This design was run with a modified .lib file in place of the original IHP SG13G2 PDK's. Gate delays, capacitances and power were changed (see the excerpt below), so these are not the results of the original IHP SG13G2. The PDK's .lef, .gds and wire RC files are unchanged.

<file path="src/rtl/ame_pkg.sv">
// rtl/ame_pkg.sv - shared types and widths for the AME operand code path
package ame_pkg;

    localparam int AME_OP_W  = 8;
    localparam int AME_POS_W = 3;

    // Leading-one operand code: nonzero flag, leading-one position, bit below it
    typedef struct packed {
        logic                 nz;
        logic [AME_POS_W-1:0] pos;
        logic                 sub;
    } ame_code_t;

endpackage

</file>
<file path="src/rtl/ame_pri_dec_expand.sv">
// rtl/ame_pri_dec_expand.sv - combinational code-to-operand expansion (optional AME_PRI_DEC_ROUND_EN)
module ame_pri_dec_expand
    import ame_pkg::*;
(
    input  logic [AME_OP_W-1:0] pos_oh,
    input  logic                sub,
    input  logic                zero,
    output logic [AME_OP_W-1:0] value
);

    logic [AME_OP_W-1:0] below;
    logic [AME_OP_W-1:0] tail;

    // Leading one, the sub bit one place below it, and optionally a midpoint bit two below
    always_comb begin
        below = sub ? (pos_oh >> 1) : '0;
`ifdef AME_PRI_DEC_ROUND_EN
        tail  = pos_oh >> 2;
`else
        tail  = '0;
`endif
        value = zero ? '0 : (pos_oh | below | tail);
    end

endmodule

</file>
<file path="src/rtl/ame_pri_dec.sv">
// rtl/ame_pri_dec.sv - two-stage streaming leading-one operand decoder with frame zero count and error flag
module ame_pri_dec
    import ame_pkg::*;
#(
    parameter int CNT_W = 16
) (
    input  logic                clk_i,
    input  logic                rst_i,
    input  logic                in_valid_i,
    output logic                in_ready_o,
    input  logic [4:0]          in_code_i,
    input  logic                in_last_i,
    output logic                out_valid_o,
    input  logic                out_ready_i,
    output logic [AME_OP_W-1:0] out_data_o,
    output logic                out_last_o,
    output logic [CNT_W-1:0]    zero_cnt_o,
    output logic                err_o
);

    ame_code_t           code;
    logic                code_zero;
    logic                code_bad;
    logic                in_fire;

    logic                s1_valid;
    logic [AME_OP_W-1:0] s1_pos_oh;
    logic                s1_sub;
    logic                s1_zero;
    logic                s1_last;

    logic                s2_take;
    logic                s2_free;
    logic                s1_advance;
    logic [AME_OP_W-1:0] s2_value;
    logic [CNT_W-1:0]    cnt_base;
    logic [CNT_W-1:0]    cnt_next;

    assign code      = ame_code_t'(in_code_i);
    assign code_zero = !code.nz;
    assign code_bad  = !code.nz && ((code.pos != '0) || code.sub);

    assign s2_take    = out_valid_o && out_ready_i;
    assign s2_free    = !out_valid_o || out_ready_i;
    assign s1_advance = s1_valid && s2_free;
    assign in_ready_o = !s1_valid || s1_advance;
    assign in_fire    = in_valid_i && in_ready_o;

    // A frame-closing beat leaving this cycle makes the incoming beat start a fresh count
    always_comb begin
        cnt_base = (s2_take && out_last_o) ? '0 : zero_cnt_o;
        cnt_next = (s1_zero && (cnt_base != '1)) ? cnt_base + CNT_W'(1) : cnt_base;
    end

    ame_pri_dec_expand u_expand (
        .pos_oh (s1_pos_oh),
        .sub    (s1_sub),
        .zero   (s1_zero),
        .value  (s2_value)
    );

    // Stage 1: capture one-hot position, sub bit, zero flag and frame end
    always_ff @(posedge clk_i) begin
        if (rst_i) begin
            s1_valid  <= 1'b0;
            s1_pos_oh <= '0;
            s1_sub    <= 1'b0;
            s1_zero   <= 1'b0;
            s1_last   <= 1'b0;
        end else if (in_ready_o) begin
            s1_valid <= in_valid_i;
            if (in_valid_i) begin
                s1_pos_oh <= AME_OP_W'(1) << code.pos;
                s1_sub    <= code.sub;
                s1_zero   <= code_zero;
                s1_last   <= in_last_i;
            end
        end
    end

    // Stage 2: form the operand and running zero count, held until the beat transfers
    always_ff @(posedge clk_i) begin
        if (rst_i) begin
            out_valid_o <= 1'b0;
            out_data_o  <= '0;
            out_last_o  <= 1'b0;
            zero_cnt_o  <= '0;
        end else if (s2_free) begin
            out_valid_o <= s1_valid;
            if (s1_valid) begin
                out_data_o <= s2_value;
                out_last_o <= s1_last;
                zero_cnt_o <= cnt_next;
            end else if (s2_take && out_last_o) begin
                zero_cnt_o <= '0;
            end
        end
    end

    // Sticky malformed-code flag, set on input acceptance regardless of output stalls
    always_ff @(posedge clk_i) begin
        if (rst_i) begin
            err_o <= 1'b0;
        end else if (in_fire && code_bad) begin
            err_o <= 1'b1;
        end
    end

endmodule
</file>
<file path="config.mk">
export PLATFORM = ihp-sg13g2
export DESIGN_NAME = ame_pri_dec
export DESIGN_NICKNAME = d
export VERILOG_FILES = /design/src/rtl/ame_pkg.sv /design/src/rtl/ame_pri_dec_expand.sv /design/src/rtl/ame_pri_dec.sv
export SDC_FILE = /design/constraint.sdc
export NUM_CORES = 1
export LEC_CHECK = 0
export BUFFER_PORTS_ARGS = -buffer_cell sg13g2_buf_2
export CORE_ASPECT_RATIO = 1.25
export CORE_UTILIZATION = 45
export CTS_BUF_LIST = sg13g2_buf_2 sg13g2_buf_4 sg13g2_buf_8
export CTS_CLUSTER_SIZE = 5
export DETAILED_ROUTE_END_ITERATION = 10
export GPL_ROUTABILITY_DRIVEN = 1
export LIB_FILES = /design/modified/sg13g2_stdcell_typ_1p20V_25C.lib
export PLACE_DENSITY = 0.7
export SLEW_MARGIN = 20
export SYNTH_ARGS = -nofsm -noshare
export SYNTH_HDL_FRONTEND = slang
export SYNTH_SLANG_ARGS = --single-unit
</file>
<file path="constraint.sdc">
create_clock -name clk_i -period 1.28 [get_ports clk_i]
set_clock_uncertainty 0.2 [all_clocks]
set_input_delay 0.128 -clock clk_i [delete_from_list [all_inputs] [get_ports clk_i]]
set_output_delay 0.128 -clock clk_i [all_outputs]
set_load 0.02 [all_outputs]
</file>
<file path="ihp-sg13g2_excerpts/config.mk">
# Excerpt of ihp-sg13g2/config.mk
# A value set with ?= is a default, which the design's own settings replace.
export DONT_USE_CELLS += \
sg13g2_lgcp_1 \
sg13g2_sighold \
sg13g2_slgcp_1 \
sg13g2_dfrbp_2
export MIN_ROUTING_LAYER    ?= Metal2
export MAX_ROUTING_LAYER    ?= Metal5
</file>
<file path="ihp-sg13g2_excerpts/tech.lef">
# Excerpt of ihp-sg13g2/lef/sg13g2_tech.lef
LAYER Metal2
  TYPE ROUTING ;
  DIRECTION VERTICAL ;
  PITCH 0.48 ;
  WIDTH 0.20 ;
END Metal2
LAYER Metal3
  TYPE ROUTING ;
  DIRECTION HORIZONTAL ;
  PITCH 0.42 ;
  WIDTH 0.20 ;
END Metal3
LAYER Metal4
  TYPE ROUTING ;
  DIRECTION VERTICAL ;
  PITCH 0.48 ;
  WIDTH 0.20 ;
END Metal4
LAYER Metal5
  TYPE ROUTING ;
  DIRECTION HORIZONTAL ;
  PITCH 0.42 ;
  WIDTH 0.20 ;
END Metal5
# Excerpt of ihp-sg13g2/lef/sg13g2_stdcell.lef
SITE CoreSite
  CLASS CORE ;
  SIZE 0.48 BY 3.78 ;
END CoreSite
</file>
<file path="ihp-sg13g2_excerpts/setRC.tcl">
# Excerpt of ihp-sg13g2/setRC.tcl
# kohm/um and pF/um, for estimates until the routed wires are extracted.
set_layer_rc -layer Metal2 -resistance 2.53519E-03 -capacitance 1.69121E-04
set_layer_rc -layer Metal3 -resistance 1.54329E-03 -capacitance 1.82832E-04
set_layer_rc -layer Metal4 -resistance 6.31424E-04 -capacitance 1.66454E-04
set_layer_rc -layer Metal5 -resistance 6.84051E-04 -capacitance 8.57431E-05
set_wire_rc -signal -resistance 2.07259E-03 -capacitance 1.73072E-04
set_wire_rc -clock -resistance 2.48603E-03 -capacitance 1.44812E-04
</file>
<file path="ihp-sg13g2_excerpts/modified/cells.lib">
/* modified .lib: these are not the original PDK's values */
/* Excerpt of the modified library that the flow read. Cells: for some kinds of gate, the type with
   the most total area after synthesis of the first run. It also covers part of the worst setup path
   after layout of the first run. Delay tables are given for some arcs of that path, cut to the rows
   and columns near its slews and loads. Of an arc's conditions, only those that set its delay on
   the path are kept. The other tables are samples, cut to their first index points. Other cells,
   attributes and tables are omitted. */
/* /design/modified/sg13g2_stdcell_typ_1p20V_25C.lib (modified) */
library (sg13g2_stdcell_typ_1p20V_25C) {
  delay_model : table_lookup;
  capacitive_load_unit (1,pf);
  leakage_power_unit : "1pW";
  time_unit : "1ns";
  voltage_unit : "1V";
  nom_voltage : 1.2;
  power_lut_template (POWER_7x7ds1) {
    variable_1 : input_transition_time;
    variable_2 : total_output_net_capacitance;
  }
  lu_table_template (TIMING_DELAY_7x7ds1) {
    variable_1 : input_net_transition;
    variable_2 : total_output_net_capacitance;
  }
  power_lut_template (passive_POWER_7x1ds1) {
    variable_1 : input_transition_time;
  }
  cell (sg13g2_a21oi_1) {
    area : 9.072;
    cell_leakage_power : 186.598;
    pin (Y) {
      direction : "output";
      function : "!((A1*A2)+B1)";
      timing () {
        related_pin : "A1";
        timing_sense : negative_unate;
        timing_type : combinational;
        cell_rise (TIMING_DELAY_7x7ds1) {
          index_1 ("0.0186, 0.0966, 0.174");
          index_2 ("0.001, 0.0234, 0.039");
          values ( \
            "0.0516012, 0.196573, 0.29561", \
            "0.0799126, 0.232278, 0.331781", \
            "0.0954103, 0.262297, 0.363066" \
          );
        }
      }
      internal_power () {
        related_pin : "B1";
        rise_power (POWER_7x7ds1) {
          index_1 ("0.0186, 0.0966");
          index_2 ("0.001, 0.0234, 0.039");
          values ( \
            "0.00260164, 0.00312072, 0.00307284", \
            "0.00253268, 0.00283201, 0.00288773" \
          );
        }
      }
    }
    pin (A1) {
      direction : "input";
      capacitance : 0.00217002;
    }
    pin (A2) {
      direction : "input";
      capacitance : 0.00219563;
    }
    pin (B1) {
      direction : "input";
      capacitance : 0.00207237;
    }
  }
  cell (sg13g2_and2_1) {
    area : 9.072;
    cell_leakage_power : 221.552;
    pin (X) {
      direction : "output";
      function : "(A*B)";
      timing () {
        related_pin : "A";
        timing_sense : positive_unate;
        timing_type : combinational;
        cell_rise (TIMING_DELAY_7x7ds1) {
          index_1 ("0.0186, 0.0966, 0.174");
          index_2 ("0.001, 0.0234, 0.039");
          values ( \
            "0.0901646, 0.183712, 0.243148", \
            "0.133943, 0.228813, 0.288146", \
            "0.162671, 0.258665, 0.318305" \
          );
        }
      }
    }
    pin (A) {
      direction : "input";
      capacitance : 0.00251713;
    }
    pin (B) {
      direction : "input";
      capacitance : 0.00251076;
    }
  }
  cell (sg13g2_buf_1) {
    area : 7.2576;
    cell_leakage_power : 126.865;
    pin (X) {
      direction : "output";
      function : "A";
      timing () {
        related_pin : "A";
        timing_sense : positive_unate;
        timing_type : combinational;
        cell_fall (TIMING_DELAY_7x7ds1) {
          index_1 ("0.0966, 0.174");
          index_2 ("0.001, 0.0234");
          values ( \
            "0.110271, 0.183355", \
            "0.135993, 0.210869" \
          );
        }
      }
    }
    pin (A) {
      direction : "input";
      capacitance : 0.00165227;
    }
  }
  cell (sg13g2_dfrbpq_1) {
    area : 48.9888;
    cell_leakage_power : 714.722;
    pin (Q) {
      direction : "output";
      function : "IQ";
    }
    pin (CLK) {
      direction : "input";
      capacitance : 0.00227114;
      internal_power () {
        rise_power (passive_POWER_7x1ds1) {
          index_1 ("0.0186, 0.0966");
          values ( \
            "0.0104945, 0.0101275" \
          );
        }
      }
    }
    pin (D) {
      direction : "input";
      capacitance : 0.00116409;
    }
    pin (RESET_B) {
      direction : "input";
      capacitance : 0.00417106;
    }
    ff (IQ,IQN) {
      clear : "RESET_B'";
      clocked_on : "CLK";
      next_state : "D";
    }
  }
  cell (sg13g2_dfrbpq_2) {
    area : 50.8032;
    pin (Q) {
      direction : "output";
      function : "IQ";
      timing () {
        related_pin : "CLK";
        timing_sense : non_unate;
        timing_type : rising_edge;
        cell_rise (TIMING_DELAY_7x7ds1) {
          index_1 ("0.0186, 0.0966");
          index_2 ("0.001, 0.0468");
          values ( \
            "0.16078, 0.229675", \
            "0.196827, 0.265714" \
          );
        }
      }
    }
    pin (CLK) {
      direction : "input";
      capacitance : 0.00227883;
    }
    pin (D) {
      direction : "input";
      capacitance : 0.00116709;
    }
    pin (RESET_B) {
      direction : "input";
      capacitance : 0.00420719;
    }
    ff (IQ,IQN) {
      clear : "RESET_B'";
      clocked_on : "CLK";
      next_state : "D";
    }
  }
  cell (sg13g2_inv_1) {
    area : 5.4432;
    cell_leakage_power : 105.845;
    pin (Y) {
      direction : "output";
      function : "!(A)";
      timing () {
        related_pin : "A";
        timing_sense : negative_unate;
        timing_type : combinational;
        cell_rise (TIMING_DELAY_7x7ds1) {
          index_1 ("0.0186, 0.0966, 0.174");
          index_2 ("0.001, 0.0234");
          values ( \
            "0.027968, 0.11546", \
            "0.0541734, 0.173235", \
            "0.0672646, 0.219001" \
          );
        }
      }
    }
    pin (A) {
      direction : "input";
      capacitance : 0.00203589;
    }
  }
  cell (sg13g2_mux2_1) {
    area : 18.144;
    cell_leakage_power : 251.266;
    pin (X) {
      direction : "output";
      function : "(!S*A0)+(S*A1)";
      timing () {
        related_pin : "S";
        timing_sense : negative_unate;
        timing_type : combinational;
        when : "(A0 * !A1)";
        cell_rise (TIMING_DELAY_7x7ds1) {
          index_1 ("0.0966, 0.174");
          index_2 ("0.001, 0.0234");
          values ( \
            "0.11909, 0.174567", \
            "0.135658, 0.191114" \
          );
        }
      }
    }
    pin (A0) {
      direction : "input";
      capacitance : 0.00191858;
    }
    pin (A1) {
      direction : "input";
      capacitance : 0.00199038;
    }
    pin (S) {
      direction : "input";
      capacitance : 0.00348471;
    }
  }
  cell (sg13g2_nand2_1) {
    area : 7.2576;
    cell_leakage_power : 117.806;
    pin (Y) {
      direction : "output";
      function : "!(A*B)";
      internal_power () {
        related_pin : "B";
        rise_power (POWER_7x7ds1) {
          index_1 ("0.0186, 0.0966, 0.174");
          index_2 ("0.001, 0.0234, 0.039");
          values ( \
            "0.00180306, 0.00193944, 0.00191662", \
            "0.00166205, 0.00181361, 0.00181841", \
            "0.00176959, 0.00175661, 0.00179091" \
          );
        }
      }
    }
    pin (A) {
      direction : "input";
      capacitance : 0.00225103;
    }
    pin (B) {
      direction : "input";
      capacitance : 0.00232293;
    }
  }
  cell (sg13g2_nand3_1) {
    area : 9.072;
    pin (Y) {
      direction : "output";
      function : "!(A*B*C)";
      timing () {
        related_pin : "C";
        timing_sense : negative_unate;
        timing_type : combinational;
        cell_fall (TIMING_DELAY_7x7ds1) {
          index_1 ("0.0186, 0.0966, 0.174");
          index_2 ("0.001, 0.0234, 0.039");
          values ( \
            "0.0622947, 0.209839, 0.311133", \
            "0.0903533, 0.243902, 0.345738", \
            "0.108879, 0.272699, 0.375878" \
          );
        }
      }
    }
    pin (A) {
      direction : "input";
      capacitance : 0.00224622;
    }
    pin (B) {
      direction : "input";
      capacitance : 0.0023474;
    }
    pin (C) {
      direction : "input";
      capacitance : 0.00232375;
    }
  }
  cell (sg13g2_nand4_1) {
    area : 10.8864;
    pin (Y) {
      direction : "output";
      function : "!(A*B*C*D)";
      timing () {
        related_pin : "A";
        timing_sense : negative_unate;
        timing_type : combinational;
        cell_fall (TIMING_DELAY_7x7ds1) {
          index_1 ("0.0966, 0.174, 0.3294, 0.6408");
          index_2 ("0.001, 0.0234, 0.039");
          values ( \
            "0.0907793, 0.293756, 0.427787", \
            "0.110856, 0.329992, 0.464866", \
            "0.139591, 0.395478, 0.537063", \
            "0.18169, 0.499619, 0.662464" \
          );
        }
      }
    }
    pin (A) {
      direction : "input";
      capacitance : 0.0022394;
    }
    pin (B) {
      direction : "input";
      capacitance : 0.00234807;
    }
    pin (C) {
      direction : "input";
      capacitance : 0.00236267;
    }
    pin (D) {
      direction : "input";
      capacitance : 0.00233949;
    }
  }
  cell (sg13g2_nor2_1) {
    area : 7.2576;
    cell_leakage_power : 150.092;
    pin (Y) {
      direction : "output";
      function : "!(A+B)";
    }
    pin (A) {
      direction : "input";
      capacitance : 0.00297987;
    }
    pin (B) {
      direction : "input";
      capacitance : 0.00286068;
    }
  }
  cell (sg13g2_nor4_2) {
    area : 21.7728;
    pin (Y) {
      direction : "output";
      function : "!(A+B+C+D)";
      timing () {
        related_pin : "C";
        timing_sense : negative_unate;
        timing_type : combinational;
        cell_rise (TIMING_DELAY_7x7ds1) {
          index_1 ("0.0186, 0.0966");
          index_2 ("0.001, 0.0468");
          values ( \
            "0.0786811, 0.315195", \
            "0.0990419, 0.337661" \
          );
        }
      }
    }
    pin (A) {
      direction : "input";
      capacitance : 0.0056437;
    }
    pin (B) {
      direction : "input";
      capacitance : 0.00560282;
    }
    pin (C) {
      direction : "input";
      capacitance : 0.00555862;
    }
    pin (D) {
      direction : "input";
      capacitance : 0.00542329;
    }
  }
  cell (sg13g2_o21ai_1) {
    area : 9.072;
    cell_leakage_power : 146.902;
    pin (Y) {
      direction : "output";
      function : "!((A1+A2)*B1)";
      timing () {
        related_pin : "A1";
        timing_sense : negative_unate;
        timing_type : combinational;
        cell_rise (TIMING_DELAY_7x7ds1) {
          index_1 ("0.0186, 0.0966, 0.174");
          index_2 ("0.001, 0.0234");
          values ( \
            "0.0554784, 0.18561", \
            "0.0791391, 0.212507", \
            "0.0945237, 0.235525" \
          );
        }
      }
    }
    pin (A1) {
      direction : "input";
      capacitance : 0.00232637;
    }
    pin (A2) {
      direction : "input";
      capacitance : 0.00230501;
    }
    pin (B1) {
      direction : "input";
      capacitance : 0.00221464;
    }
  }
  cell (sg13g2_or3_1) {
    area : 12.7008;
    cell_leakage_power : 156.061;
    pin (X) {
      direction : "output";
      function : "(A+B+C)";
      timing () {
        related_pin : "A";
        timing_sense : positive_unate;
        timing_type : combinational;
        cell_rise (TIMING_DELAY_7x7ds1) {
          index_1 ("0.0186, 0.0966");
          index_2 ("0.001, 0.0234, 0.039");
          values ( \
            "0.0890878, 0.182432, 0.242752", \
            "0.14551, 0.239398, 0.299663" \
          );
        }
      }
    }
    pin (A) {
      direction : "input";
      capacitance : 0.00207538;
    }
    pin (B) {
      direction : "input";
      capacitance : 0.0020221;
    }
    pin (C) {
      direction : "input";
      capacitance : 0.00192246;
    }
  }
  cell (sg13g2_tiehi) {
    area : 7.2576;
    cell_leakage_power : 72.002;
    pin (L_HI) {
      direction : "output";
      function : "1";
    }
  }
}
</file>
(results with the modified .lib)
# Cells and area after synthesis of the first run, for the excerpt's cell types
# synth_cell_usage
cell	n	total_area_um2
dfrbpq_1	39	1910.6
a21oi_1	37	335.7
nand2_1	29	210.5
mux2_1	9	163.3
nand4_1	14	152.4
nor2_1	17	123.4
nand3_1	12	108.9
or3_1	8	101.6
and2_1	10	90.7
buf_1	9	65.3
inv_1	11	59.9
o21ai_1	5	45.4
nor4_2	2	43.5
tiehi	1	7.3
types not in the excerpt (14)	33	393.7
all cells	236	3812.1

# Cell delays on the worst setup path of the routed design of the first run
# Extracted parasitics: loads include the wires, and delays are computed at the effective capacitance, not at the whole load.
# layout_launch
path_kind	reg-to-reg
launch_clk_at_ns	0.2962
# layout_path_arcs
cell	arc	edges	wire_delay_in_ns	in_slew_ns	fanout	output_load_pF	arc_delay_ns	t_out_ns
dfrbpq_2	CLK to Q	rise to rise	0.0000	0.0567	2	0.0122	0.1952	0.4913
nand3_1	C to Y	rise to fall	0.0001	0.0370	3	0.0153	0.1636	0.6550
buf_1	A to X	fall to fall	0.0003	0.1581	2	0.0093	0.1582	0.8135
nor4_2	C to Y	fall to rise	0.0001	0.0531	8	0.0293	0.2342	1.0479
nand4_1	A to Y	rise to fall	0.0006	0.2530	1	0.0056	0.1745	1.2229
mux2_1	S to X	fall to rise	0.0000	0.1412	1	0.0019	0.1309	1.3539
# layout_capture
arrival_ns	1.3539
t_required_ns	1.2704
path_slack_ns	-0.0835

(results with the modified .lib)
==> results of run 1 <==
-- through the flow --
step	util	std cells	hold slack (ns)	worst slack, ns	TNS, ns
2_1_floorplan	-	274	0.0341	-0.0612	-0.0952
5_1_grt	0.661	383	0.0867	-0.188	-2.50
4_1_cts	0.636	377	0.0652	-0.0978	-0.667
3_5_place_dp	0.591	353	0.0614	-0.0811	-0.669
6_report	0.661	383	0.0717	-0.0835	-0.557
3_3_place_gp	0.591	353	0.0619	-0.0205	-0.0490
-- state kept, by name, summed over array words and instances (netlist names) --
signal	flops
s1_valid	1
zero_cnt_o	16
s1_last	1
out_last_o	1
s1_sub	1
out_valid_o	1
s1_zero	1
s1_pos_oh	8
err_o	1
out_data_o	8
-- power by group through the flow --
| stage | combinational [W] | sequential [W] | clock, W |
|---|---|---|---|
| after floorplan | 0.0000658 | 0.00162 | 0 |
| after CTS | 0.000120 | 0.00159 | 0.000606 |
| after global placement | 0.000104 | 0.00162 | 0 |
| after detailed placement | 0.000106 | 0.00162 | 0 |
| after global routing | 0.000153 | 0.00159 | 0.000660 |
| final | 0.000137 | 0.00159 | 0.000585 |
-- critical path: stages (launching register included) --
cell,delay (ns)
sg13g2_dfrbpq_2,0.20
sg13g2_nand3_1,0.16
sg13g2_buf_1,0.16
sg13g2_nor4_2,0.23
sg13g2_nand4_1,0.17
sg13g2_mux2_1,0.13
-- cells by family after synthesis --
group | after synthesis | synth area share
and+or+nand+nor | 116 | 0.290
AOI/OAI and AO/OA | 48 | 0.122
DFF | 39 | 0.501
buffers and inverters | 23 | 0.0414
muxes | 9 | 0.0428
other | 1 | 0.00190
-- cells in the final DEF, fill, tap and decap left out, types with 5 or more instances in the layout --
cell type	instances
sg13g2_dfrbpq_1	30
sg13g2_and2_1	8
sg13g2_nand4_1	14
sg13g2_inv_1	11
sg13g2_nand2_1	29
sg13g2_o21ai_1	5
sg13g2_mux2_1	9
sg13g2_a21oi_1	35
sg13g2_nand3_1	12
sg13g2_nor2_1	15
sg13g2_buf_1	45
sg13g2_dlygate4sd3_1	8
sg13g2_buf_4	10
sg13g2_or3_1	8
sg13g2_dfrbpq_2	9
sg13g2_buf_8	9
sg13g2_buf_2	49
sg13g2_tiehi	39
-- routing by layer --
| layer | global-route usage | up-vias | share of wire |
|---|---|---|---|
| Metal2 | 0.196 | 926 | 0.59 |
| Metal1 | - | 1126 | - |
| Metal4 | 0.000289 | 0 | 0.036 |
| Metal5 | 0 | - | 0 |
| Metal3 | 0.0839 | 53 | 0.37 |
-- final cells by class --
| class | count | share of cell area |
|---|---|---|
| timing repair buffer | 105 | 0.200 |
| clock buffer | 16 | 0.0376 |
| inverter | 11 | 0.0113 |
| tie | 39 | 0.0534 |
| sequential | 39 | 0.363 |
| multi-input combinational | 173 | 0.334 |
-- repair_timing --
| item | in CTS | in global routing |
|---|---|---|
| hold buffers | 8 | 0 |
| setup buffers | 0 | 6 |
| pin swaps | 9 | 23 |
| setup endpoints to repair | 16 | 33 |
| hold endpoints to repair | 18 | 0 |
| gates resized for setup | 9 | 20 |
-- final timing paths --
kind | slack (ns) | startpoint | endpoint
setup / recovery | -0.08 | zero_cnt_o[1] | zero_cnt_o[14]
hold / removal | 0.07 | out_ready_i | out_last_o
setup reg to reg | -0.08 | zero_cnt_o[1] | zero_cnt_o[14]
hold reg to reg | 0.08 | err_o | err_o
==> impl_table.tex, run 1 <==
\begin{tabular}{lr}
\hline
Metric & Value \\
\hline
\multicolumn{2}{l}{\textbf{Status}} \\
Result of the run & finished, violations left \\
Violations in the final reports & negative setup slack \\
\multicolumn{2}{l}{\textbf{STA}} \\
Setup repair after global routing missed its margin & true \\
Hold violation count in the final report & 0 \\
Final worst-path cycle share & 1.07 \\
Transition time at the pin with the least slew margin & 0.303 ns \\
Number of pins exceeding their max-slew limit in the final report & 0 \\
Shortest period the worst path allows & between 1 and 1.5 ns \\
Slew headroom & 0.879 \\
Max Fclk & around 0.73 GHz \\
Number of failing setup endpoints in the final timing report & 9 \\
Max-fanout violation count & 0 \\
Least setup slack across all paths after layout & -0.0835 ns \\
\multicolumn{2}{l}{\textbf{Pwr}} \\
Sequential share of power & 0.688 \\
IR drop worst, VDD & around 4300 µV \\
Logic gate share of total power & 0.059 \\
Psw & about 0.00034 W \\
Total Power & 0.00232 W \\
Internal power component & 0.00198 W \\
Leakage power figure & roughly 250 nW \\
Clock network power share & 0.253 \\
Power per Cell Area & 437 nW/µm² \\
Switching portion of total power & 0.146 \\
\multicolumn{2}{l}{\textbf{Floorplanning}} \\
Cell row count & 26 \\
Total die area & 16,200 µm² \\
IO Count & 38 \\
N\_taps & 0 \\
Vertical die dimension & $\sim$140 µm \\
Core area & roughly 8000 µm² \\
Initial cell density of the core & 0.475 \\
Width of the die & about 120 µm \\
\multicolumn{2}{l}{\textbf{Synthesis}} \\
Cell types with the highest counts after synthesis & sg13g2\_dfrbpq\_1 (39), sg13g2\_a21oi\_1 (37), sg13g2\_nand2\_1 (29) \\
Avg Synthesized Cell Area & 16.2 µm² \\
Register area share after synthesis & 0.501 \\
Count of warnings emitted by yosys & 1 \\
Cell types occupying the most area after synthesis & sg13g2\_dfrbpq\_1 (50\%), sg13g2\_a21oi\_1 (8.8\%), sg13g2\_nand2\_1 (5.5\%), sg13g2\_mux2\_1 (4.3\%), sg13g2\_nand4\_1 (4.0\%) \\
Most used flip-flop cell after synthesis & sg13g2\_dfrbpq\_1 \\
Top-area cell type share of the netlist area & 0.501 \\
Post-synthesis sequential element count & 39 \\
Cell type with the largest total area after synthesis & sg13g2\_dfrbpq\_1 \\
Most numerous cell in the Yosys netlist & sg13g2\_dfrbpq\_1 \\
Number of distinct library cells after synthesis & 28 \\
Synth Cell Area & 3810 µm² \\
Cells after Synth & about 240 \\
\multicolumn{2}{l}{\textbf{Clocking}} \\
Insertion delay to the later sink of the worst-skew pair & about 0.30 ns \\
Clock slew seen by the registers of the worst setup and hold paths & about 0.06 ns \\
Master cell of the clock root buffer & sg13g2\_buf\_4 \\
Maximum buffer depth of the clock tree & 2 \\
Total CTS buffers & 9 \\
Count of clock tree sinks & 39 \\
TritonCTS clock tree & built \\
Maximum level of the CTS H-tree & 3 \\
\multicolumn{2}{l}{\textbf{Final layout}} \\
Count of fill cells added during filler insertion & between 400 and 500 \\
Area Overhead vs Synth & 39.1\% \\
Finished Cell Area & around 5300 µm² \\
Antenna diodes & 0 \\
Number of nets in the layout & roughly 390 \\
Footprint of the flip-flops and latches & about 1900 µm² \\
Total area of multi-input combinational cells & 1770 µm² \\
Fraction of layout cells with a size suffix above 1 & 0.232 \\
\multicolumn{2}{l}{\textbf{Worst setup path}} \\
CP Capture Type & register \\
Largest fanout on the critical path & 8 \\
Arrival time reported for the critical path endpoint & between 1 and 1.5 ns \\
Data required time at the worst endpoint & roughly 1.3 ns \\
Nature of the critical path startpoint & register \\
Reg2Reg Depth & 5 \\
Critical setup path kind & reg2reg \\
\multicolumn{2}{l}{\textbf{Global routing}} \\
Maximum number of pins on one net before global-route repair & 9 \\
Via count of the first global-routing pass & between 1,500 and 2,000 \\
Number of antenna violations at the first check in global routing & 0 \\
Global-route total usage across every layer & 0.0664 \\
Global-route wire length before repair & 11,900 µm \\
Remaining global-route overflow & 0 \\
\multicolumn{2}{l}{\textbf{Routing}} \\
Via density per instance & 5.50 \\
Sum of routed wire length over all layers & 7700 µm \\
First-pass detailed-route iteration total & 4 \\
Detailed router's first-iteration violation count & $\sim$150 \\
Metal4 wirelength from detailed routing & roughly 280 µm \\
DRC viols & 0 \\
Residual antenna-violating net count after detailed routing & 0 \\
Routed WL per cell & 20.1 µm \\
DR vias & 2,105 \\
Metal2 routed wirelength after detailed routing & around 4600 µm \\
Total Metal3 wirelength after detailed routing & between 2000 and 3000 µm \\
\multicolumn{2}{l}{\textbf{Worst hold path}} \\
Hold depth & 5 \\
Hold Crit Class & in2reg \\
\multicolumn{2}{l}{\textbf{Place}} \\
GP Congestion & just under 0.5 \\
DP Wirelength & between 5000 and 6000 µm \\
\# port buffers & 37 \\
Cell area after placement & 4740 µm² \\
\multicolumn{2}{l}{\textbf{Flow run}} \\
Number of maximum-capacitance constraint violations & 0 \\
\hline
\end{tabular}
Note: power is estimated with default switching activity, not from simulation.
==> run 2, diff against run 1 <==
--- a/config.mk
+++ b/config.mk
@@ -14,6 +14,7 @@
 export GPL_ROUTABILITY_DRIVEN = 1
 export LIB_FILES = /design/modified/sg13g2_stdcell_typ_1p20V_25C.lib
 export PLACE_DENSITY = 0.7
+export SKIP_LAST_GASP = 1
 export SLEW_MARGIN = 20
 export SYNTH_ARGS = -nofsm -noshare
 export SYNTH_HDL_FRONTEND = slang
(results with the modified .lib)
==> impl_table.tex, run 2 (synthesis gave the netlist of run 1 again) <==
\begin{tabular}{lr}
\hline
Metric & Value \\
\hline
\multicolumn{2}{l}{\textbf{Status}} \\
Result of the run & finished, violations left \\
Violations in the final reports & negative setup slack \\
\multicolumn{2}{l}{\textbf{Pwr}} \\
IR drop worst, VDD & 4260 µV \\
Leakage power figure & 248 nW \\
Power per Cell Area & between 400 and 500 nW/µm² \\
Total Power & between 0.002 and 0.0025 W \\
\multicolumn{2}{l}{\textbf{Routing}} \\
DR vias & between 2,000 and 2,500 \\
First-pass detailed-route iteration total & 4 \\
Residual antenna-violating net count after detailed routing & 0 \\
Routed WL per cell & 19.9 µm \\
Detailed router's first-iteration violation count & around 130 \\
Sum of routed wire length over all layers & 7630 µm \\
Via density per instance & around 5.5 \\
DRC viols & 0 \\
\multicolumn{2}{l}{\textbf{Floorplanning}} \\
IO Count & 38 \\
Vertical die dimension & roughly 140 µm \\
Cell row count & 26 \\
N\_taps & 0 \\
Core area & about 8000 µm² \\
Initial cell density of the core & 0.475 \\
Total die area & around 16,000 µm² \\
Width of the die & 117 µm \\
\multicolumn{2}{l}{\textbf{STA}} \\
Least setup slack across all paths after layout & -0.0727 ns \\
Final Hold Slack & slightly above 0.07 ns \\
Number of pins exceeding their max-slew limit in the final report & 0 \\
Max-fanout violation count & 0 \\
Max Fclk & $\sim$0.74 GHz \\
Final worst-path cycle share & 1.06 \\
Hold violation count in the final report & 0 \\
Shortest period the worst path allows & around 1.4 ns \\
Slew headroom & 0.880 \\
Transition time at the pin with the least slew margin & 0.301 ns \\
Setup repair after global routing missed its margin & true \\
Number of failing setup endpoints in the final timing report & 9 \\
\multicolumn{2}{l}{\textbf{Clocking}} \\
Clock slew seen by the registers of the worst setup and hold paths & around 0.06 ns \\
Maximum level of the CTS H-tree & 3 \\
Master cell of the clock root buffer & sg13g2\_buf\_4 \\
Total CTS buffers & 9 \\
TritonCTS clock tree & built \\
Count of clock tree sinks & 39 \\
Insertion delay to the later sink of the worst-skew pair & about 0.3 ns \\
Maximum buffer depth of the clock tree & 2 \\
\multicolumn{2}{l}{\textbf{Final layout}} \\
Most common cell after layout, fill and taps aside & sg13g2\_buf\_2 \\
Fraction of layout cells with a size suffix above 1 & 0.227 \\
Area Overhead vs Synth & 38.9\% \\
Largest register by flop count & zero\_cnt\_o \\
Finished Cell Area & between 5000 and 6000 µm² \\
Top library cells by usage in the layout, fill and taps aside & sg13g2\_buf\_2 (48), sg13g2\_buf\_1 (46), sg13g2\_tiehi (39) \\
Number of nets in the layout & roughly 390 \\
Antenna diodes & 0 \\
Max FFs per register & 16 \\
Top Registers & zero\_cnt\_o (16), out\_data\_o (8), s1\_pos\_oh (8) \\
\multicolumn{2}{l}{\textbf{Worst setup path}} \\
Reg2Reg Depth & 5 \\
Family of cells with the greatest summed delay on the critical path & simple AND/OR/NAND/NOR gates \\
Largest fanout on the critical path & 3 \\
R2R setup slack & -0.07 ns \\
Startpoint of the lowest-slack register-to-register path & zero\_cnt\_o[1] \\
Reg-to-reg critical path endpoint & zero\_cnt\_o[13] \\
Total number of cells along the worst setup path & 5 \\
Origin of the worst setup path & zero\_cnt\_o[1] \\
CP Capture Type & register \\
Buffers and inverters on the worst path & 1 \\
Data required time at the worst endpoint & approximately 1.3 ns \\
Arrival time reported for the critical path endpoint & around 1.3 ns \\
Destination of the critical timing path & zero\_cnt\_o[13] \\
Critical setup path kind & reg2reg \\
Chain of cells forming the critical path & nand3\_1 -> or4\_1 -> buf\_2 -> nor4\_1 -> o21ai\_1 \\
Crit-path max cell delay & approximately 0.35 ns \\
Cell type of the slowest stage on the worst timing path & sg13g2\_or4\_1 \\
Nature of the critical path startpoint & register \\
\multicolumn{2}{l}{\textbf{Global routing}} \\
Metal4 global-route usage & 0.000289 \\
Global-route total usage across every layer & 0.0664 \\
Global-route wire length before repair & approximately 12,000 µm \\
Maximum number of pins on one net before global-route repair & 9 \\
GR Util Metal2 & 0.196 \\
Remaining global-route overflow & 0 \\
Metal3 track demand over resource & 0.0839 \\
Peak-usage layer in the global routing report & Metal2 \\
Number of antenna violations at the first check in global routing & 0 \\
Via count of the first global-routing pass & between 1,500 and 2,000 \\
\multicolumn{2}{l}{\textbf{Place}} \\
\# port buffers & 37 \\
GP Congestion & between 0.4 and 0.5 \\
DP Wirelength & 5830 µm \\
Cell area after placement & roughly 4700 µm² \\
Post-placement setup slack & -0.0811 ns \\
\multicolumn{2}{l}{\textbf{Flow run}} \\
Number of maximum-capacitance constraint violations & 0 \\
\multicolumn{2}{l}{\textbf{Worst hold path}} \\
Hold Crit Class & reg2reg \\
\hline
\end{tabular}
## run 2: how the worst min path moves through the flow
stage / startpoint / end / slack (ns) / cells after the start
floorplan: in_last_i / s1_last / 0.03 / 2
global placement: err_o / err_o / 0.06 / 2
detailed placement: err_o / err_o / 0.06 / 2
CTS: out_ready_i / out_last_o / 0.07 / 5
global route: out_ready_i / out_last_o / 0.09 / 5
finish: err_o / err_o / 0.07 / 2
## run 2: area by class of cell
type                    instances  area [µm²]
fillers                       433        2730
flip-flops and latches         39        1930
multi-input cells             173        1770
repair buffers                105        1060
tie cells                      39         283
clock buffers                  16         200
inverters                      11        59.9
## run 2: per-stage QoR
stage | cells | TNS, ns | utilization
after CTS | 377 | -0.667 | 0.636
after floorplan | 274 | -0.0952 | -
after detailed placement | 353 | -0.669 | 0.591
after global routing | 383 | -2.49 | 0.660
after global placement | 353 | -0.0490 | 0.591
final | 383 | -0.476 | 0.660
## run 2: timing repair
action | CTS | global route
endpoints found under the hold margin | 18 | 0
gates cloned | 0 | 0
setup buffers | 0 | 6
hold buffers | 8 | 0
resized for setup | 9 | 18
pin swaps | 9 | 16
endpoints found under the setup margin | 16 | 33
## run 2: worst min-delay path: stages (launching register included)
cell	delay (ns)
sg13g2_dfrbpq_1	0.18
sg13g2_a21oi_1	0.05
sg13g2_nor2_1	0.03
## run 2: power breakdown
group | switching, W | total [W] | internal, W
clock | 0.000254 | 0.000586 | 0.000332
combinational | 0.0000719 | 0.000136 | 0.0000639
sequential | 0.0000110 | 0.00159 | 0.00158
## run 2: metal layers
metal	routed length [µm]	up-vias	part of all wire
Metal4	335	0	0.044
Metal5	0	-	0
Metal1	-	1129	-
Metal3	2800	58	0.37
Metal2	4490	907	0.59
==> run 3, diff against run 2 <==
--- a/config.mk
+++ b/config.mk
@@ -9,11 +9,13 @@
 export CORE_ASPECT_RATIO = 1.25
 export CORE_UTILIZATION = 45
 export CTS_BUF_LIST = sg13g2_buf_2 sg13g2_buf_4 sg13g2_buf_8
+export CTS_CLUSTER_DIAMETER = 40
 export CTS_CLUSTER_SIZE = 5
 export DETAILED_ROUTE_END_ITERATION = 10
 export GPL_ROUTABILITY_DRIVEN = 1
+export GPL_TIMING_DRIVEN = 0
 export LIB_FILES = /design/modified/sg13g2_stdcell_typ_1p20V_25C.lib
-export PLACE_DENSITY = 0.7
+export PLACE_DENSITY = 0.67
 export SKIP_LAST_GASP = 1
 export SLEW_MARGIN = 20
 export SYNTH_ARGS = -nofsm -noshare
==> constraint.sdc (replaced) <==
create_clock -name clk_i -period 1.7 [get_ports clk_i]
set_clock_uncertainty 0.2 [all_clocks]
set_input_delay 0.17 -clock clk_i [delete_from_list [all_inputs] [get_ports clk_i]]
set_output_delay 0.17 -clock clk_i [all_outputs]
set_load 0.02 [all_outputs]
(results with the modified .lib)
==> impl_table.tex, run 3 (synthesis gave the netlist of run 1 again) <==
\begin{tabular}{lr}
\hline
Metric & Value \\
\hline
\multicolumn{2}{l}{\textbf{Routing}} \\
First-pass detailed-route iteration total & 4 \\
Via density per instance & approximately 5.7 \\
DR vias & between 1,500 and 2,000 \\
Sum of routed wire length over all layers & 7470 µm \\
Metal4 wirelength from detailed routing & approximately 220 µm \\
DRC viols & 0 \\
Residual antenna-violating net count after detailed routing & 0 \\
Total Metal3 wirelength after detailed routing & $\sim$2900 µm \\
Metal2 routed wirelength after detailed routing & between 4000 and 5000 µm \\
Routed WL per cell & between 20 and 25 µm \\
Detailed router's first-iteration violation count & 88 \\
\multicolumn{2}{l}{\textbf{Pwr}} \\
Total Power & 0.00165 W \\
IR drop worst, VDD & roughly 2300 µV \\
Leakage power figure & 276 nW \\
Power per Cell Area & roughly 340 nW/µm² \\
\multicolumn{2}{l}{\textbf{STA}} \\
Transition time at the pin with the least slew margin & between 0.3 and 0.4 ns \\
Slew headroom & 0.863 \\
Number of failing setup endpoints in the final timing report & 0 \\
Final Hold Slack & 0.0432 ns \\
Max Fclk & roughly 0.63 GHz \\
Setup repair after global routing missed its margin & false \\
Least setup slack across all paths after layout & between 0.1 and 0.15 ns \\
Final worst-path cycle share & 0.930 \\
Hold violation count in the final report & 0 \\
Max-fanout violation count & 0 \\
Number of pins exceeding their max-slew limit in the final report & 0 \\
Shortest period the worst path allows & roughly 1.6 ns \\
\multicolumn{2}{l}{\textbf{Place}} \\
DP Wirelength & around 5800 µm \\
\# port buffers & 36 \\
GP Congestion & between 0.4 and 0.5 \\
Cell area after placement & roughly 4500 µm² \\
Post-placement setup slack & -0.00958 ns \\
\multicolumn{2}{l}{\textbf{Floorplanning}} \\
Total die area & around 16,000 µm² \\
Cell row count & 26 \\
Vertical die dimension & about 140 µm \\
Initial cell density of the core & 0.475 \\
N\_taps & 0 \\
Core area & $\sim$8000 µm² \\
Width of the die & between 100 and 150 µm \\
IO Count & 38 \\
\multicolumn{2}{l}{\textbf{Flow run}} \\
Number of maximum-capacitance constraint violations & 0 \\
\multicolumn{2}{l}{\textbf{Global routing}} \\
Via count of the first global-routing pass & 1,919 \\
Global-route total usage across every layer & 0.0678 \\
Remaining global-route overflow & 0 \\
Maximum number of pins on one net before global-route repair & 9 \\
Number of antenna violations at the first check in global routing & 0 \\
Global-route wire length before repair & about 12,000 µm \\
\multicolumn{2}{l}{\textbf{Worst setup path}} \\
Largest fanout on the critical path & 8 \\
CP Capture Type & register \\
Critical setup path kind & in2reg \\
Nature of the critical path startpoint & input pin \\
Data required time at the worst endpoint & around 1.7 ns \\
Arrival time reported for the critical path endpoint & roughly 1.6 ns \\
\multicolumn{2}{l}{\textbf{Final layout}} \\
Top library cells by usage in the layout, fill and taps aside & sg13g2\_buf\_2 (41), sg13g2\_dfrbpq\_1 (39), sg13g2\_tiehi (39) \\
Top Registers & zero\_cnt\_o (16), out\_data\_o (8), s1\_pos\_oh (8) \\
Most common cell after layout, fill and taps aside & sg13g2\_buf\_2 \\
Footprint of the flip-flops and latches & about 1900 µm² \\
Area Overhead vs Synth & 25.5\% \\
Finished Cell Area & $\sim$4800 µm² \\
Max FFs per register & 16 \\
Fraction of layout cells with a size suffix above 1 & 0.164 \\
Final core occ & 0.597 \\
Number of nets in the layout & $\sim$350 \\
Total area of multi-input combinational cells & between 1500 and 2000 µm² \\
Antenna diodes & 0 \\
Largest register by flop count & zero\_cnt\_o \\
Count of fill cells added during filler insertion & 459 \\
\multicolumn{2}{l}{\textbf{Worst hold path}} \\
Hold Crit Class & in2reg \\
\multicolumn{2}{l}{\textbf{Clocking}} \\
Insertion delay to the later sink of the worst-skew pair & between 0.2 and 0.3 ns \\
Total CTS buffers & 9 \\
Clock slew seen by the registers of the worst setup and hold paths & 0.05 ns \\
Maximum buffer depth of the clock tree & 2 \\
TritonCTS clock tree & built \\
Count of clock tree sinks & 39 \\
Master cell of the clock root buffer & sg13g2\_buf\_4 \\
Maximum level of the CTS H-tree & 3 \\
\multicolumn{2}{l}{\textbf{Status}} \\
Result of the run & completed \\
\hline
\end{tabular}
run 3: changes by cell type in the layout (fill, tap and decap cells not counted), moves of 7 or more:
cell	previous run	this run
sg13g2_dfrbpq_2	9	0
sg13g2_buf_1	46	19
sg13g2_buf_2	48	41
sg13g2_buf_8	9	0
sg13g2_dfrbpq_1	30	39
run 3: stage by stage:
stage               cells   TNS, ns
floorplan             274         0
global placement      310         0
detailed placement    321  -0.00958
global route          341         0
finish                341         0
CTS                   339         0
run 3: power breakdown:
part	internal [W]	switching, W
sequential	0.00119	0.00000628
clock	0.000174	0.000179
combinational	0.0000389	0.0000573
total	0.00140	0.000243
run 3: worst max-delay path, stage by stage:
cell	delay [ns]
sg13g2_dlygate4sd3_1	0.46
sg13g2_buf_1	0.14
sg13g2_nand2b_1	0.11
sg13g2_buf_2	0.11
sg13g2_buf_1	0.20
sg13g2_or4_1	0.32
sg13g2_o21ai_1	0.03
run 3: area by class of cell:
type	count	area share
multi-input cells	173	0.364
clock inverters	1	0.00114
clock buffers	9	0.0273
plain buffers	12	0.0205
repair buffers	57	0.116
tie cells	39	0.0592
flip-flops and latches	39	0.399
inverters	11	0.0125
run 3: final timing paths:
check                           slack [ns]  cells past startpoint         from             to
worst max register to register        0.13                      8     s1_valid   s1_pos_oh[7]
worst min register to register        0.07                      2        err_o          err_o
worst min-delay path                  0.04                      4  out_ready_i  zero_cnt_o[5]
worst max-delay path                  0.12                      7        rst_i  zero_cnt_o[9]
run 3: repair_timing:
action                     in CTS  in global routing
resized for setup               1                  3
setup buffers                   0                  2
hold buffers                    8                  0
pin swaps                       0                  1
setup endpoints to repair       1                 14
hold endpoints to repair       14                  0
run 3: metal layers:
metal	GRT usage	vias to the layer above	part of all wire
Metal4	0	0	0.030
Metal5	0	-	0
Metal3	0.0915	44	0.39
Metal1	-	1044	-
Metal2	0.192	870	0.58
